### src/rtl/ic_cpu_bus_router_pkg.sv
// Shared constants for the CPU bus router: target select codes and FSM state encoding.
package ic_pkg;

  localparam logic [1:0] IC_SEL_ROM  = 2'd0;
  localparam logic [1:0] IC_SEL_RAM  = 2'd1;
  localparam logic [1:0] IC_SEL_PER  = 2'd2;
  localparam logic [1:0] IC_SEL_NONE = 2'd3;

  localparam logic [1:0] IC_ST_IDLE     = 2'd0;
  localparam logic [1:0] IC_ST_WAIT_RSP = 2'd1;
  localparam logic [1:0] IC_ST_ERR_RSP  = 2'd2;

  function automatic logic region_hit(input logic [31:0] addr,
                                      input logic [31:0] base,
                                      input logic [31:0] mask);
    return (addr & mask) == base;
  endfunction

endpackage

### src/rtl/ic_cpu_bus_router_if.sv
// Codebase memory bus: req/gnt request channel and recv/ack response channel.
interface ic_cpu_bus_router_if;
  // A request transfers on a cycle with mem_req && mem_gnt; a response transfers on a
  // cycle with mem_recv && mem_ack. Request fields are stable while mem_req waits for
  // mem_gnt, and mem_recv/mem_error/mem_rdata are held until mem_ack.
  logic        mem_req;
  logic        mem_wen;
  logic [3:0]  mem_strb;
  logic [31:0] mem_wdata;
  logic [31:0] mem_addr;
  logic        mem_gnt;
  logic        mem_recv;
  logic        mem_ack;
  logic        mem_error;
  logic [31:0] mem_rdata;

  modport master (
    output mem_req, mem_wen, mem_strb, mem_wdata, mem_addr, mem_ack,
    input  mem_gnt, mem_recv, mem_error, mem_rdata
  );

  modport slave (
    input  mem_req, mem_wen, mem_strb, mem_wdata, mem_addr, mem_ack,
    output mem_gnt, mem_recv, mem_error, mem_rdata
  );
endinterface

### src/rtl/ic_cpu_bus_router_addr_decode.sv
// Combinational region decoder: ROM beats RAM beats peripheral, anything else is unmapped.
module ic_addr_decode
  import ic_pkg::*;
#(
    parameter logic [31:0] R0_BASE = 32'h0000_0000,
    parameter logic [31:0] R0_MASK = 32'hFFFF_F000,
    parameter logic [31:0] R1_BASE = 32'h0001_0000,
    parameter logic [31:0] R1_MASK = 32'hFFFF_0000,
    parameter logic [31:0] R2_BASE = 32'h4000_0000,
    parameter logic [31:0] R2_MASK = 32'hF000_0000
) (
    input  logic [31:0] addr,
    output logic [1:0]  sel
);

    always_comb begin
        if (region_hit(addr, R0_BASE, R0_MASK)) begin
            sel = IC_SEL_ROM;
        end else if (region_hit(addr, R1_BASE, R1_MASK)) begin
            sel = IC_SEL_RAM;
        end else if (region_hit(addr, R2_BASE, R2_MASK)) begin
            sel = IC_SEL_PER;
        end else begin
            sel = IC_SEL_NONE;
        end
    end

endmodule

### src/rtl/ic_cpu_bus_router.sv
// Routes the merged CPU bus to ROM/RAM/peripheral targets, one transaction in flight.
// Build option IC_ROUTER_ROM_WP_EN turns writes into ROM into error responses.
module ic_cpu_bus_router
  import ic_pkg::*;
#(
    parameter logic [31:0] R0_BASE = 32'h0000_0000,
    parameter logic [31:0] R0_MASK = 32'hFFFF_F000,
    parameter logic [31:0] R1_BASE = 32'h0001_0000,
    parameter logic [31:0] R1_MASK = 32'hFFFF_0000,
    parameter logic [31:0] R2_BASE = 32'h4000_0000,
    parameter logic [31:0] R2_MASK = 32'hF000_0000
) (
    input  logic                       g_clk,
    input  logic                       g_reset,
    ic_cpu_bus_router_if.slave         s,
    ic_cpu_bus_router_if.master        m0,
    ic_cpu_bus_router_if.master        m1,
    ic_cpu_bus_router_if.master        m2,
    output logic [1:0]                 dbg_state,
    output logic [1:0]                 dbg_sel
);

    logic [1:0]  state, state_nxt;
    logic [1:0]  sel, sel_nxt;
    logic [1:0]  dec_sel, tgt;
    logic [2:0]  m_gnt, m_recv, m_err, m_req, m_ack;
    logic [31:0] m_rdata [3];
    logic        s_gnt, s_recv, s_err;
    logic [31:0] s_rdata;

    ic_addr_decode #(
        .R0_BASE(R0_BASE), .R0_MASK(R0_MASK),
        .R1_BASE(R1_BASE), .R1_MASK(R1_MASK),
        .R2_BASE(R2_BASE), .R2_MASK(R2_MASK)
    ) u_decode (
        .addr (s.mem_addr),
        .sel  (dec_sel)
    );

    always_comb begin
        tgt = dec_sel;
`ifdef IC_ROUTER_ROM_WP_EN
        if (dec_sel == IC_SEL_ROM && s.mem_wen) tgt = IC_SEL_NONE;
`endif
    end

    assign m_gnt      = {m2.mem_gnt,   m1.mem_gnt,   m0.mem_gnt};
    assign m_recv     = {m2.mem_recv,  m1.mem_recv,  m0.mem_recv};
    assign m_err      = {m2.mem_error, m1.mem_error, m0.mem_error};
    assign m_rdata[0] = m0.mem_rdata;
    assign m_rdata[1] = m1.mem_rdata;
    assign m_rdata[2] = m2.mem_rdata;

    // Outputs are forced idle while reset is held so nothing leaks out mid-reset.
    always_comb begin
        state_nxt = state;
        sel_nxt   = sel;
        m_req     = '0;
        m_ack     = '0;
        s_gnt     = 1'b0;
        s_recv    = 1'b0;
        s_err     = 1'b0;
        s_rdata   = '0;
        if (!g_reset) begin
            case (state)
                IC_ST_IDLE: begin
                    if (s.mem_req) begin
                        if (tgt == IC_SEL_NONE) begin
                            s_gnt     = 1'b1;
                            state_nxt = IC_ST_ERR_RSP;
                        end else begin
                            for (int i = 0; i < 3; i++) begin
                                if (tgt == i[1:0]) begin
                                    m_req[i] = 1'b1;
                                    s_gnt    = m_gnt[i];
                                    if (m_gnt[i]) begin
                                        sel_nxt   = tgt;
                                        state_nxt = IC_ST_WAIT_RSP;
                                    end
                                end
                            end
                        end
                    end
                end
                IC_ST_WAIT_RSP: begin
                    for (int i = 0; i < 3; i++) begin
                        if (sel == i[1:0]) begin
                            s_recv   = m_recv[i];
                            s_err    = m_err[i];
                            s_rdata  = m_rdata[i];
                            m_ack[i] = s.mem_ack;
                        end
                    end
                    if (s_recv && s.mem_ack) state_nxt = IC_ST_IDLE;
                end
                IC_ST_ERR_RSP: begin
                    s_recv = 1'b1;
                    s_err  = 1'b1;
                    if (s.mem_ack) state_nxt = IC_ST_IDLE;
                end
                default: state_nxt = IC_ST_IDLE;
            endcase
        end
    end

    always_ff @(posedge g_clk) begin
        if (g_reset) begin
            state <= IC_ST_IDLE;
            sel   <= IC_SEL_ROM;
        end else begin
            state <= state_nxt;
            sel   <= sel_nxt;
        end
    end

    assign s.mem_gnt   = s_gnt;
    assign s.mem_recv  = s_recv;
    assign s.mem_error = s_err;
    assign s.mem_rdata = s_rdata;

    // Request fields are broadcast; only req and ack are steered per target.
    assign m0.mem_req   = m_req[0];
    assign m1.mem_req   = m_req[1];
    assign m2.mem_req   = m_req[2];
    assign m0.mem_ack   = m_ack[0];
    assign m1.mem_ack   = m_ack[1];
    assign m2.mem_ack   = m_ack[2];
    assign m0.mem_wen   = s.mem_wen;
    assign m1.mem_wen   = s.mem_wen;
    assign m2.mem_wen   = s.mem_wen;
    assign m0.mem_strb  = s.mem_strb;
    assign m1.mem_strb  = s.mem_strb;
    assign m2.mem_strb  = s.mem_strb;
    assign m0.mem_wdata = s.mem_wdata;
    assign m1.mem_wdata = s.mem_wdata;
    assign m2.mem_wdata = s.mem_wdata;
    assign m0.mem_addr  = s.mem_addr;
    assign m1.mem_addr  = s.mem_addr;
    assign m2.mem_addr  = s.mem_addr;

    assign dbg_state = state;
    assign dbg_sel   = sel;

endmodule

### src/flat_wrapper.sv
// flat-port wrapper written by rule: the top's interface ports become plain ports
module ic_cpu_bus_router_flat import ic_pkg::*;
#(
    parameter logic [31:0] R0_BASE = 32'h0000_0000,
    parameter logic [31:0] R0_MASK = 32'hFFFF_F000,
    parameter logic [31:0] R1_BASE = 32'h0001_0000,
    parameter logic [31:0] R1_MASK = 32'hFFFF_0000,
    parameter logic [31:0] R2_BASE = 32'h4000_0000,
    parameter logic [31:0] R2_MASK = 32'hF000_0000
)
  (g_clk, g_reset, dbg_state, dbg_sel, s_mem_req, s_mem_wen, s_mem_strb, s_mem_wdata, s_mem_addr, s_mem_ack, s_mem_gnt, s_mem_recv, s_mem_error, s_mem_rdata, m0_mem_req, m0_mem_wen, m0_mem_strb, m0_mem_wdata, m0_mem_addr, m0_mem_ack, m0_mem_gnt, m0_mem_recv, m0_mem_error, m0_mem_rdata, m1_mem_req, m1_mem_wen, m1_mem_strb, m1_mem_wdata, m1_mem_addr, m1_mem_ack, m1_mem_gnt, m1_mem_recv, m1_mem_error, m1_mem_rdata, m2_mem_req, m2_mem_wen, m2_mem_strb, m2_mem_wdata, m2_mem_addr, m2_mem_ack, m2_mem_gnt, m2_mem_recv, m2_mem_error, m2_mem_rdata);
  ic_cpu_bus_router_if s_i ();
  ic_cpu_bus_router_if m0_i ();
  ic_cpu_bus_router_if m1_i ();
  ic_cpu_bus_router_if m2_i ();
  input  logic g_clk;
  input  logic g_reset;
  output logic [1:0] dbg_state;
  output logic [1:0] dbg_sel;
  input wire logic [$bits(s_i.mem_req)-1:0] s_mem_req;
  input wire logic [$bits(s_i.mem_wen)-1:0] s_mem_wen;
  input wire logic [$bits(s_i.mem_strb)-1:0] s_mem_strb;
  input wire logic [$bits(s_i.mem_wdata)-1:0] s_mem_wdata;
  input wire logic [$bits(s_i.mem_addr)-1:0] s_mem_addr;
  input wire logic [$bits(s_i.mem_ack)-1:0] s_mem_ack;
  output wire logic [$bits(s_i.mem_gnt)-1:0] s_mem_gnt;
  output wire logic [$bits(s_i.mem_recv)-1:0] s_mem_recv;
  output wire logic [$bits(s_i.mem_error)-1:0] s_mem_error;
  output wire logic [$bits(s_i.mem_rdata)-1:0] s_mem_rdata;
  output wire logic [$bits(m0_i.mem_req)-1:0] m0_mem_req;
  output wire logic [$bits(m0_i.mem_wen)-1:0] m0_mem_wen;
  output wire logic [$bits(m0_i.mem_strb)-1:0] m0_mem_strb;
  output wire logic [$bits(m0_i.mem_wdata)-1:0] m0_mem_wdata;
  output wire logic [$bits(m0_i.mem_addr)-1:0] m0_mem_addr;
  output wire logic [$bits(m0_i.mem_ack)-1:0] m0_mem_ack;
  input wire logic [$bits(m0_i.mem_gnt)-1:0] m0_mem_gnt;
  input wire logic [$bits(m0_i.mem_recv)-1:0] m0_mem_recv;
  input wire logic [$bits(m0_i.mem_error)-1:0] m0_mem_error;
  input wire logic [$bits(m0_i.mem_rdata)-1:0] m0_mem_rdata;
  output wire logic [$bits(m1_i.mem_req)-1:0] m1_mem_req;
  output wire logic [$bits(m1_i.mem_wen)-1:0] m1_mem_wen;
  output wire logic [$bits(m1_i.mem_strb)-1:0] m1_mem_strb;
  output wire logic [$bits(m1_i.mem_wdata)-1:0] m1_mem_wdata;
  output wire logic [$bits(m1_i.mem_addr)-1:0] m1_mem_addr;
  output wire logic [$bits(m1_i.mem_ack)-1:0] m1_mem_ack;
  input wire logic [$bits(m1_i.mem_gnt)-1:0] m1_mem_gnt;
  input wire logic [$bits(m1_i.mem_recv)-1:0] m1_mem_recv;
  input wire logic [$bits(m1_i.mem_error)-1:0] m1_mem_error;
  input wire logic [$bits(m1_i.mem_rdata)-1:0] m1_mem_rdata;
  output wire logic [$bits(m2_i.mem_req)-1:0] m2_mem_req;
  output wire logic [$bits(m2_i.mem_wen)-1:0] m2_mem_wen;
  output wire logic [$bits(m2_i.mem_strb)-1:0] m2_mem_strb;
  output wire logic [$bits(m2_i.mem_wdata)-1:0] m2_mem_wdata;
  output wire logic [$bits(m2_i.mem_addr)-1:0] m2_mem_addr;
  output wire logic [$bits(m2_i.mem_ack)-1:0] m2_mem_ack;
  input wire logic [$bits(m2_i.mem_gnt)-1:0] m2_mem_gnt;
  input wire logic [$bits(m2_i.mem_recv)-1:0] m2_mem_recv;
  input wire logic [$bits(m2_i.mem_error)-1:0] m2_mem_error;
  input wire logic [$bits(m2_i.mem_rdata)-1:0] m2_mem_rdata;
  assign s_i.mem_req = s_mem_req;
  assign s_i.mem_wen = s_mem_wen;
  assign s_i.mem_strb = s_mem_strb;
  assign s_i.mem_wdata = s_mem_wdata;
  assign s_i.mem_addr = s_mem_addr;
  assign s_i.mem_ack = s_mem_ack;
  assign s_mem_gnt = s_i.mem_gnt;
  assign s_mem_recv = s_i.mem_recv;
  assign s_mem_error = s_i.mem_error;
  assign s_mem_rdata = s_i.mem_rdata;
  assign m0_mem_req = m0_i.mem_req;
  assign m0_mem_wen = m0_i.mem_wen;
  assign m0_mem_strb = m0_i.mem_strb;
  assign m0_mem_wdata = m0_i.mem_wdata;
  assign m0_mem_addr = m0_i.mem_addr;
  assign m0_mem_ack = m0_i.mem_ack;
  assign m0_i.mem_gnt = m0_mem_gnt;
  assign m0_i.mem_recv = m0_mem_recv;
  assign m0_i.mem_error = m0_mem_error;
  assign m0_i.mem_rdata = m0_mem_rdata;
  assign m1_mem_req = m1_i.mem_req;
  assign m1_mem_wen = m1_i.mem_wen;
  assign m1_mem_strb = m1_i.mem_strb;
  assign m1_mem_wdata = m1_i.mem_wdata;
  assign m1_mem_addr = m1_i.mem_addr;
  assign m1_mem_ack = m1_i.mem_ack;
  assign m1_i.mem_gnt = m1_mem_gnt;
  assign m1_i.mem_recv = m1_mem_recv;
  assign m1_i.mem_error = m1_mem_error;
  assign m1_i.mem_rdata = m1_mem_rdata;
  assign m2_mem_req = m2_i.mem_req;
  assign m2_mem_wen = m2_i.mem_wen;
  assign m2_mem_strb = m2_i.mem_strb;
  assign m2_mem_wdata = m2_i.mem_wdata;
  assign m2_mem_addr = m2_i.mem_addr;
  assign m2_mem_ack = m2_i.mem_ack;
  assign m2_i.mem_gnt = m2_mem_gnt;
  assign m2_i.mem_recv = m2_mem_recv;
  assign m2_i.mem_error = m2_mem_error;
  assign m2_i.mem_rdata = m2_mem_rdata;
  ic_cpu_bus_router #(.R0_BASE(R0_BASE), .R0_MASK(R0_MASK), .R1_BASE(R1_BASE), .R1_MASK(R1_MASK), .R2_BASE(R2_BASE), .R2_MASK(R2_MASK)) u_core (.g_clk(g_clk), .g_reset(g_reset), .s(s_i), .m0(m0_i), .m1(m1_i), .m2(m2_i), .dbg_state(dbg_state), .dbg_sel(dbg_sel));
endmodule
### config.mk
export PLATFORM = ihp-sg13g2
export DESIGN_NAME = ic_cpu_bus_router_flat
export DESIGN_NICKNAME = d
export VERILOG_FILES = /design/src/rtl/ic_cpu_bus_router_pkg.sv /design/src/rtl/ic_cpu_bus_router_if.sv /design/src/rtl/ic_cpu_bus_router_addr_decode.sv /design/src/rtl/ic_cpu_bus_router.sv /design/src/flat_wrapper.sv
export SDC_FILE = /design/constraint.sdc
export NUM_CORES = 1
export LEC_CHECK = 0
export BUFFER_PORTS_ARGS = -buffer_cell sg13g2_buf_2
export CAP_MARGIN = 10
export CORE_ASPECT_RATIO = 0.7
export CORE_MARGIN = 22
export CORE_UTILIZATION = 32
export DETAILED_ROUTE_END_ITERATION = 12
export MAX_ROUTING_LAYER = Metal4
export PLACE_DENSITY = 0.95
export SLEW_MARGIN = 5
export SYNTH_ARGS = -nofsm -noshare
export SYNTH_HDL_FRONTEND = slang
export SYNTH_SLANG_ARGS = --single-unit
### constraint.sdc
create_clock -name g_clk -period 4.2 [get_ports g_clk]
set_clock_uncertainty 0.2 [all_clocks]
set_input_delay 1.05 -clock g_clk [delete_from_list [all_inputs] [get_ports g_clk]]
set_output_delay 1.05 -clock g_clk [all_outputs]
set_load 0.03 [all_outputs]
==> results of run 1 <==
## stage by stage
step                total power [mW]  instance area, µm²  hold WS [ns]  cells  worst slack, ns
finish                         0.239                4320         0.243    420            0.828
global placement               0.198                4280         0.216    417            0.909
floorplan                      0.231                3660         0.282    389             1.01
CTS                            0.239                4320         0.237    420            0.869
detailed placement             0.202                4280         0.228    417            0.870
global route                   0.249                4320         0.252    420            0.757
## critical path: stages
cell and delay [ns]:
buf_2 0.07, nor4_1 0.32, a22oi_1 0.24, and2_1 0.14, a221oi_1 0.14, buf_2 0.15
## sequential cells by signal, summed over array words and instances (netlist names)
signal	flops
u_core.dbg_state	2
u_core.dbg_sel	2
## worst max path at each step
stage	to	cells past startpoint	slack, ns
6_report	s_mem_gnt	6	0.83
3_5_place_dp	s_mem_gnt	6	0.87
2_1_floorplan	m0_mem_req	3	1.01
5_1_grt	s_mem_gnt	6	0.76
4_1_cts	s_mem_gnt	6	0.87
3_3_place_gp	s_mem_gnt	6	0.91
## cell type report
cell class,count,area (µm²),share of cell area
timing repair buffer,251,2240,0.519
sequential,4,196,0.0453
clock buffer,3,43.5,0.0101
tie,4,29.0,0.00672
multi-input combinational,152,1780,0.411
inverter,6,32.7,0.00756
## synthesized netlist by cell type, types with 3 or more instances
master / instances
buf_1: 219
nor2_1: 37
a22oi_1: 35
mux2_1: 35
nor3_1: 7
and2_1: 6
inv_1: 6
buf_2: 4
dfrbpq_1: 4
nand2_1: 4
nand2b_1: 4
o21ai_1: 4
nor4_2: 3
or4_1: 3
## layer usage
metal	GRT usage	part of all wire	up-vias
Metal1	-	-	1148
Metal2	0.226	0.50	1306
Metal3	0.167	0.46	93
Metal4	0.00790	0.038	0
Metal5	-	0	-
## power groups by stage
| stage | Sequential [mW] | Clock [mW] | Combinational [mW] |
|---|---|---|---|
| final | 0.0546 | 0.0375 | 0.147 |
| after CTS | 0.0546 | 0.0369 | 0.147 |
| after detailed placement | 0.0550 | 0 | 0.147 |
| after global placement | 0.0549 | 0 | 0.143 |
| after global routing | 0.0548 | 0.0388 | 0.156 |
| after floorplan | 0.0557 | 0 | 0.176 |
## cells by family (layout without fill, tap and decap cells)
family	count (synthesis)	in the layout	synth area share
buffers and inverters	229	260	0.456
multiplexers	35	35	0.175
AND/OR/NAND/NOR	74	74	0.186
AO/OA/AOI/OAI	43	43	0.127
flip-flops	4	4	0.0539
other	1	4	0.00200
==> flow_summary.json, run 1 <==
{
  "timing.rr.start": "u_core.dbg_sel[0]$_SDFFE_PP0P_",
  "dieHeight_um": 133,
  "core_mm2": 0.0111,
  "final_nets": 600,
  "clockBufferDepth": 2,
  "power.switching_uw": 89.5,
  "max_freq_ghz": 0.297,
  "cts.repair.resized": 0,
  "n_antenna_cell": 0,
  "antenna_found_initial": 0,
  "synthCells": 386,
  "routed_via_density": 6.06,
  "place_congestion": 0.768,
  "routed_wl_um": 18100,
  "firstDrtPassIters": 5,
  "dieArea_mm2": 0.0228,
  "drt-initial-drc-count": 170,
  "crit_type": "in2out",
  "combPwrFrac": 0.616,
  "drive_gt1_frac": 0.571,
  "power_density_mw_per_mm2": 55.4,
  "reg2reg_depth": 4,
  "cts_max_level": 1,
  "start_util": 0.329,
  "fillCellCount": 717,
  "grt.overflow.total": 0,
  "rrSetupSlack_ns": 2.83,
  "layout_commonest_cell": "buf_2",
  "grt_max_degree": 9,
  "ys_ff_latch": 4,
  "root_buffer": "buf_4",
  "worstPathRequired_ns": 2.95,
  "cts.sinks": 4,
  "taps": 0,
  "worstMarginPinSlew_ns": 0.338,
  "holdCritPathClass": "reg2reg",
  "intPower_uw": 150,
  "relSlewSlack": 0.865,
  "clkTransAtPathRegs_ns": 0.03,
  "synth_top_cell_by_area": "buf_1",
  "synthFlopType": "dfrbpq_1",
  "cts_tree": "built",
  "grt_pass1_wl_um": 23600,
  "grt_setup_unrepaired": "false",
  "clk_latency_ns": 0.16,
  "clockPowerShare": 0.157,
  "ctsHoldBuffers": 0,
  "grt_usage": 0.137,
  "netlist.area_leader.share": 0.437,
  "ios": 430,
  "vias": 2547,
  "io_buffers": 233,
  "final.period_utilization": 0.803,
  "metal2_length_um": 9070,
  "p_leak_nw": 453,
  "synth_cell_types": 24,
  "rr_endpoint": "u_core.dbg_state[0]$_SDFFE_PP0P_",
  "max-vdd-ir-drop_mv": 0.545,
  "min_from": "u_core.dbg_sel[1]$_SDFFE_PP0P_",
  "wl_metal3_um": 8320,
  "avgSynthCellArea_um2": 9.42,
  "crit_fanout": 5,
  "swShare": 0.374,
  "cp-end-kind": "primary output",
  "layout_min_cycle_time_ns": 3.37,
  "setup_viol": 0,
  "post-dp-hpwl_um": 16700,
  "metal4_length_um": 680,
  "critPathLaunchType": "input pin",
  "crit_start": "s_mem_addr[14]",
  "status": "finished, final reports clean",
  "synth.area.top_cells": "buf_1 (44%), mux2_1 (17%), a22oi_1 (10%)",
  "max_cap_violations": 0,
  "power_frac_seq": 0.228,
  "drv_fanout": 0,
  "worst_ep_arrival_time_ns": 2.12,
  "seq_area_frac_synth": 0.0539,
  "area_delta_synth_final_pct": 18.8,
  "utilization": 0.391,
  "post-cts-setup-buffers": 0,
  "grt_pass1_vias": 2689,
  "drv_slew": 0,
  "holdPathStages": 2,
  "numCtsBuffers": 3,
  "die_x_um": 171,
  "syn_area_mm2": 0.00364,
  "final_cell_mix": "buf_2 (233), nor2_1 (37), mux2_1 (35), a22oi_1 (35), buf_1 (18)",
  "fin_setup_tns_ns": 0,
  "ant_nets": 0,
  "hold_viol": 0,
  "routedWlPerCell_um": 43.0,
  "hold-path-endpoint": "u_core.dbg_sel[1]$_SDFFE_PP0P_",
  "rows": 23,
  "yosysWarnings": 1,
  "route.detailed.drc": 0
}
No activity file was read; power rests on OpenSTA's default activity.
==> inputs of run 2 (changes only) <==
CORE_UTILIZATION = 30   (was 32)
PLACE_DENSITY = 0.91   (was 0.95)
clock period = 3.3 ns   (was 4.2 ns; I/O delays follow)
==> flow_summary.json, run 2 (synthesis gave the netlist of run 1 again) <==
{
  "holdPathStages": 2,
  "worstMarginPinSlew_ns": 0.360,
  "power_density_mw_per_mm2": 70.1,
  "routed_via_density": 5.92,
  "relSlewSlack": 0.856,
  "area_delta_synth_final_pct": 19.6,
  "layout_min_cycle_time_ns": 2.87,
  "max_cap_violations": 0,
  "status": "finished, final reports clean",
  "drive_gt1_frac": 0.566,
  "fin_setup_tns_ns": 0,
  "root_buffer": "buf_4",
  "power.switching_uw": 114,
  "p_leak_nw": 501,
  "cp-end-kind": "primary output",
  "utilization": 0.365,
  "dieArea_mm2": 0.0239,
  "swShare": 0.374,
  "layout_commonest_cell": "buf_2",
  "taps": 0,
  "final_nets": 604,
  "io_buffers": 233,
  "power_frac_seq": 0.229,
  "grt_usage": 0.131,
  "clk_latency_ns": 0.16,
  "die_x_um": 176,
  "final_cell_mix": "buf_2 (233), nor2_1 (37), mux2_1 (35), a22oi_1 (35), buf_1 (22)",
  "critPathLaunchType": "input pin",
  "holdCritPathClass": "reg2reg",
  "worst_ep_arrival_time_ns": 1.85,
  "dp_cells": 421,
  "rows": 24,
  "cts_tree": "built",
  "place_congestion": 0.763,
  "crit_fanout": 6,
  "grt_pass1_wl_um": 23600,
  "max-vdd-ir-drop_mv": 1.72,
  "setup_viol": 0,
  "dpl_cell_area_mm2": 0.00431,
  "numCtsBuffers": 3,
  "ios": 430,
  "vias": 2510,
  "fillCellCount": 814,
  "grt.overflow.total": 0,
  "drv_fanout": 0,
  "wl_metal3_um": 8160,
  "combPwrFrac": 0.612,
  "metal2_length_um": 9500,
  "fin_cells": 424,
  "ctsHoldBuffers": 0,
  "intPower_uw": 190,
  "clockBufferDepth": 2,
  "metal4_length_um": 324,
  "cts.sinks": 4,
  "post-cts-setup-buffers": 0,
  "worstPathRequired_ns": 2.27,
  "core_mm2": 0.0119,
  "antenna_found_initial": 0,
  "hold_ws_ns": 0.278,
  "drv_slew": 0,
  "firstDrtPassIters": 4,
  "dieHeight_um": 136,
  "grt_max_degree": 9,
  "routedWlPerCell_um": 42.4,
  "rrSetupSlack_ns": 1.83,
  "grt_pass1_vias": 2705,
  "cts.repair.resized": 0,
  "drt-initial-drc-count": 237,
  "hold_viol": 0,
  "ant_nets": 0,
  "cts_max_level": 1,
  "post-dp-hpwl_um": 16400,
  "fin_area_mm2": 0.00435,
  "reg2reg_depth": 4,
  "n_antenna_cell": 0,
  "max_freq_ghz": 0.348,
  "start_util": 0.305,
  "clockPowerShare": 0.159,
  "route.detailed.drc": 0,
  "final.period_utilization": 0.871,
  "routed_wl_um": 18000,
  "crit_type": "in2out",
  "grt_setup_unrepaired": "false",
  "clkTransAtPathRegs_ns": 0.03
}
==> run 2: worst paths after layout <==
kind / startpoint / end
hold reg to reg: u_core.dbg_sel[1]$_SDFFE_PP0P_ / u_core.dbg_sel[1]$_SDFFE_PP0P_
hold / removal: u_core.dbg_sel[1]$_SDFFE_PP0P_ / u_core.dbg_sel[1]$_SDFFE_PP0P_
setup reg to reg: u_core.dbg_sel[1]$_SDFFE_PP0P_ / u_core.dbg_state[0]$_SDFFE_PP0P_
setup / recovery: s_mem_addr[18] / s_mem_gnt
==> run 2: power by group through the flow <==
stage	clock network [mW]	registers (mW)	logic, mW
2_1_floorplan	0	0.0709	0.224
3_3_place_gp	0	0.0701	0.181
3_5_place_dp	0	0.0702	0.186
4_1_cts	0.0491	0.0696	0.186
5_1_grt	0.0524	0.0698	0.198
6_report	0.0485	0.0697	0.187
==> run 2: layout make-up <==
type                    count  area, µm²  share of cell area
tie cells                   4       29.0             0.00667
flip-flops and latches      4        196              0.0450
inverters                   6       32.7             0.00751
repair buffers            255       2270               0.523
clock buffers               3       43.5              0.0100
multi-input cells         152       1780               0.408
==> run 2: metal layers <==
metal   share of wire  global-route usage  vias to the layer above
Metal5              0                   -                        -
Metal4          0.018             0.00139                        0
Metal3           0.45               0.159                       61
Metal2           0.53               0.224                     1294
Metal1              -                   -                     1155
==> run 2: critical path, cell delays in order <==
cell      delay (ns)
buf_2           0.08
nor4_2          0.20
nand4_1         0.32
a21oi_1         0.18
a221oi_1        0.11
buf_2           0.13
==> run 2: metrics by stage <==
stage	power, mW	worst slack, ns
after floorplan	0.294	0.556
after global placement	0.251	0.498
after detailed placement	0.256	0.435
after CTS	0.305	0.428
after global routing	0.320	0.304
final	0.305	0.426
==> inputs of run 3 (changes only) <==
CORE_MARGIN = 18   (was 22)
GPL_TIMING_DRIVEN = 0   (was default)
==> flow_summary.json, run 3 (synthesis gave the netlist of run 1 again) <==
{
  "taps": 0,
  "ant_nets": 0,
  "crit_chain": "buf_2 -> nor4_2 -> nand4_1 -> a21oi_1 -> a221oi_1 -> buf_2",
  "grt.overflow.total": 0,
  "die_x_um": 168,
  "final.period_utilization": 0.877,
  "drv_fanout": 0,
  "ctsHoldBuffers": 0,
  "holdCritPathClass": "reg2reg",
  "antenna_found_initial": 0,
  "min_from": "u_core.dbg_state[1]$_SDFFE_PP0P_",
  "max_freq_ghz": 0.346,
  "area_delta_synth_final_pct": 99.2,
  "firstDrtPassIters": 4,
  "drt-initial-drc-count": 178,
  "post-dp-hpwl_um": 22000,
  "fin_setup_tns_ns": 0,
  "cts_tree": "built",
  "hold-path-endpoint": "u_core.dbg_state[1]$_SDFFE_PP0P_",
  "postLayoutSetupSlackWorst_ns": 0.408,
  "worstMarginPinSlew_ns": 0.284,
  "core_mm2": 0.0119,
  "hold_viol": 0,
  "clockBufferDepth": 2,
  "path_delay_family": "simple AND/OR/NAND/NOR gates",
  "timing.rr.start": "u_core.dbg_sel[0]$_SDFFE_PP0P_",
  "grt_usage": 0.190,
  "dieArea_mm2": 0.0215,
  "layout_min_cycle_time_ns": 2.89,
  "power_uw": 514,
  "metal4_usage": 0.00805,
  "max-vdd-ir-drop_mv": 3.24,
  "cp_slowest_cell": "nand4_1",
  "setup_viol": 0,
  "relSlewSlack": 0.887,
  "grt-busiest-layer": "Metal2",
  "ios": 430,
  "grt_pass1_wl_um": 30900,
  "holdPathStages": 3,
  "drive_gt1_frac": 0.498,
  "status": "finished, final reports clean",
  "crit_path_frequent_cell": "buf_2",
  "dpl_worst_slack_ns": 0.386,
  "crit_type": "in2out",
  "layout_commonest_cell": "buf_2",
  "rrSetupSlack_ns": 2.02,
  "crit_buf_inv": 2,
  "io_buffers": 380,
  "routedWlPerCell_um": 30.0,
  "worst_ep_arrival_time_ns": 1.87,
  "final_cell_mix": "buf_2 (384), buf_1 (232), nor2_1 (37)",
  "dpl_cell_area_mm2": 0.00720,
  "final_nets": 965,
  "numCtsBuffers": 3,
  "root_buffer": "buf_4",
  "grt_max_degree": 9,
  "p_leak_nw": 346,
  "rr_endpoint": "u_core.dbg_state[0]$_SDFFE_PP0P_",
  "cts.sinks": 4,
  "route.detailed.drc": 0,
  "grt_setup_unrepaired": "false",
  "fillCellCount": 698,
  "clkTransAtPathRegs_ns": 0.03,
  "cts.repair.resized": 0,
  "vias": 3663,
  "metal3_usage": 0.199,
  "routed_via_density": 4.67,
  "drv_slew": 0,
  "worstPathRequired_ns": 2.27,
  "crit_fanout": 6,
  "reg2reg_depth": 5,
  "dieHeight_um": 128,
  "grt_pass1_vias": 3552,
  "max_cap_violations": 0,
  "cp-end-kind": "primary output",
  "post-cts-setup-buffers": 0,
  "gr-usage-metal2": 0.359,
  "rows": 24,
  "crit_path_max_incr_delay_ns": 0.31,
  "routed_wl_um": 23500,
  "critPathLaunchType": "input pin",
  "fin_area_mm2": 0.00724,
  "power_density_mw_per_mm2": 70.9,
  "clk_latency_ns": 0.15,
  "n_antenna_cell": 0,
  "start_util": 0.306,
  "cts_max_level": 1,
  "place_congestion": 0.775
}
## run 3: cell types whose count changed in the layout (fill, tap and decap cells not counted), sizes merged
cell	delta
buf	+361
## run 3: final cells by class
cell class	instances	area, µm²	area share
Buffer	223	1630	0.224
Inverter	6	32.7	0.00451
Tie cell	4	29.0	0.00401
Sequential cell	4	196	0.0270
Multi-Input combinational cell	152	1780	0.245
Timing Repair Buffer	393	3540	0.489
Clock buffer	3	43.5	0.00601
## run 3: worst max path at each step
stage	to	depth (start not counted)	slack, ns	from
final	s_mem_gnt	6	0.41	s_mem_addr[18]
after global routing	s_mem_gnt	6	0.25	s_mem_addr[18]
after CTS	s_mem_gnt	6	0.38	s_mem_addr[18]
after detailed placement	s_mem_gnt	6	0.39	s_mem_addr[18]
after global placement	s_mem_gnt	6	0.38	s_mem_addr[18]
after floorplan	m0_mem_req	3	0.56	s_mem_addr[18]
## run 3: worst min-delay path, stage by stage, from the launching register on
cell,delay (ns)
dfrbpq_1,0.21
nand2b_1,0.08
or3_1,0.09
o21ai_1,0.04
## run 3: report_power, final
| group | internal (mW) | switching, mW |
|---|---|---|
| logic | 0.173 | 0.226 |
| clock network | 0.0330 | 0.0132 |
| registers | 0.0679 | 0.00120 |
## run 3: through the flow
| step | hold slack [ns] | cells | utilization |
|---|---|---|---|
| finish | 0.253 | 785 | 0.609 |
| global route | 0.281 | 785 | 0.609 |
| detailed placement | 0.231 | 782 | 0.606 |
| floorplan | 0.282 | 389 | - |
| CTS | 0.243 | 785 | 0.609 |
| global placement | 0.231 | 769 | 0.598 |
## run 3: metal layers
layer / routed length, µm / vias up
Metal1: - / 1875
Metal2: 13700 / 1702
Metal3: 9190 / 86
Metal4: 624 / 0
Metal5: 0 / -
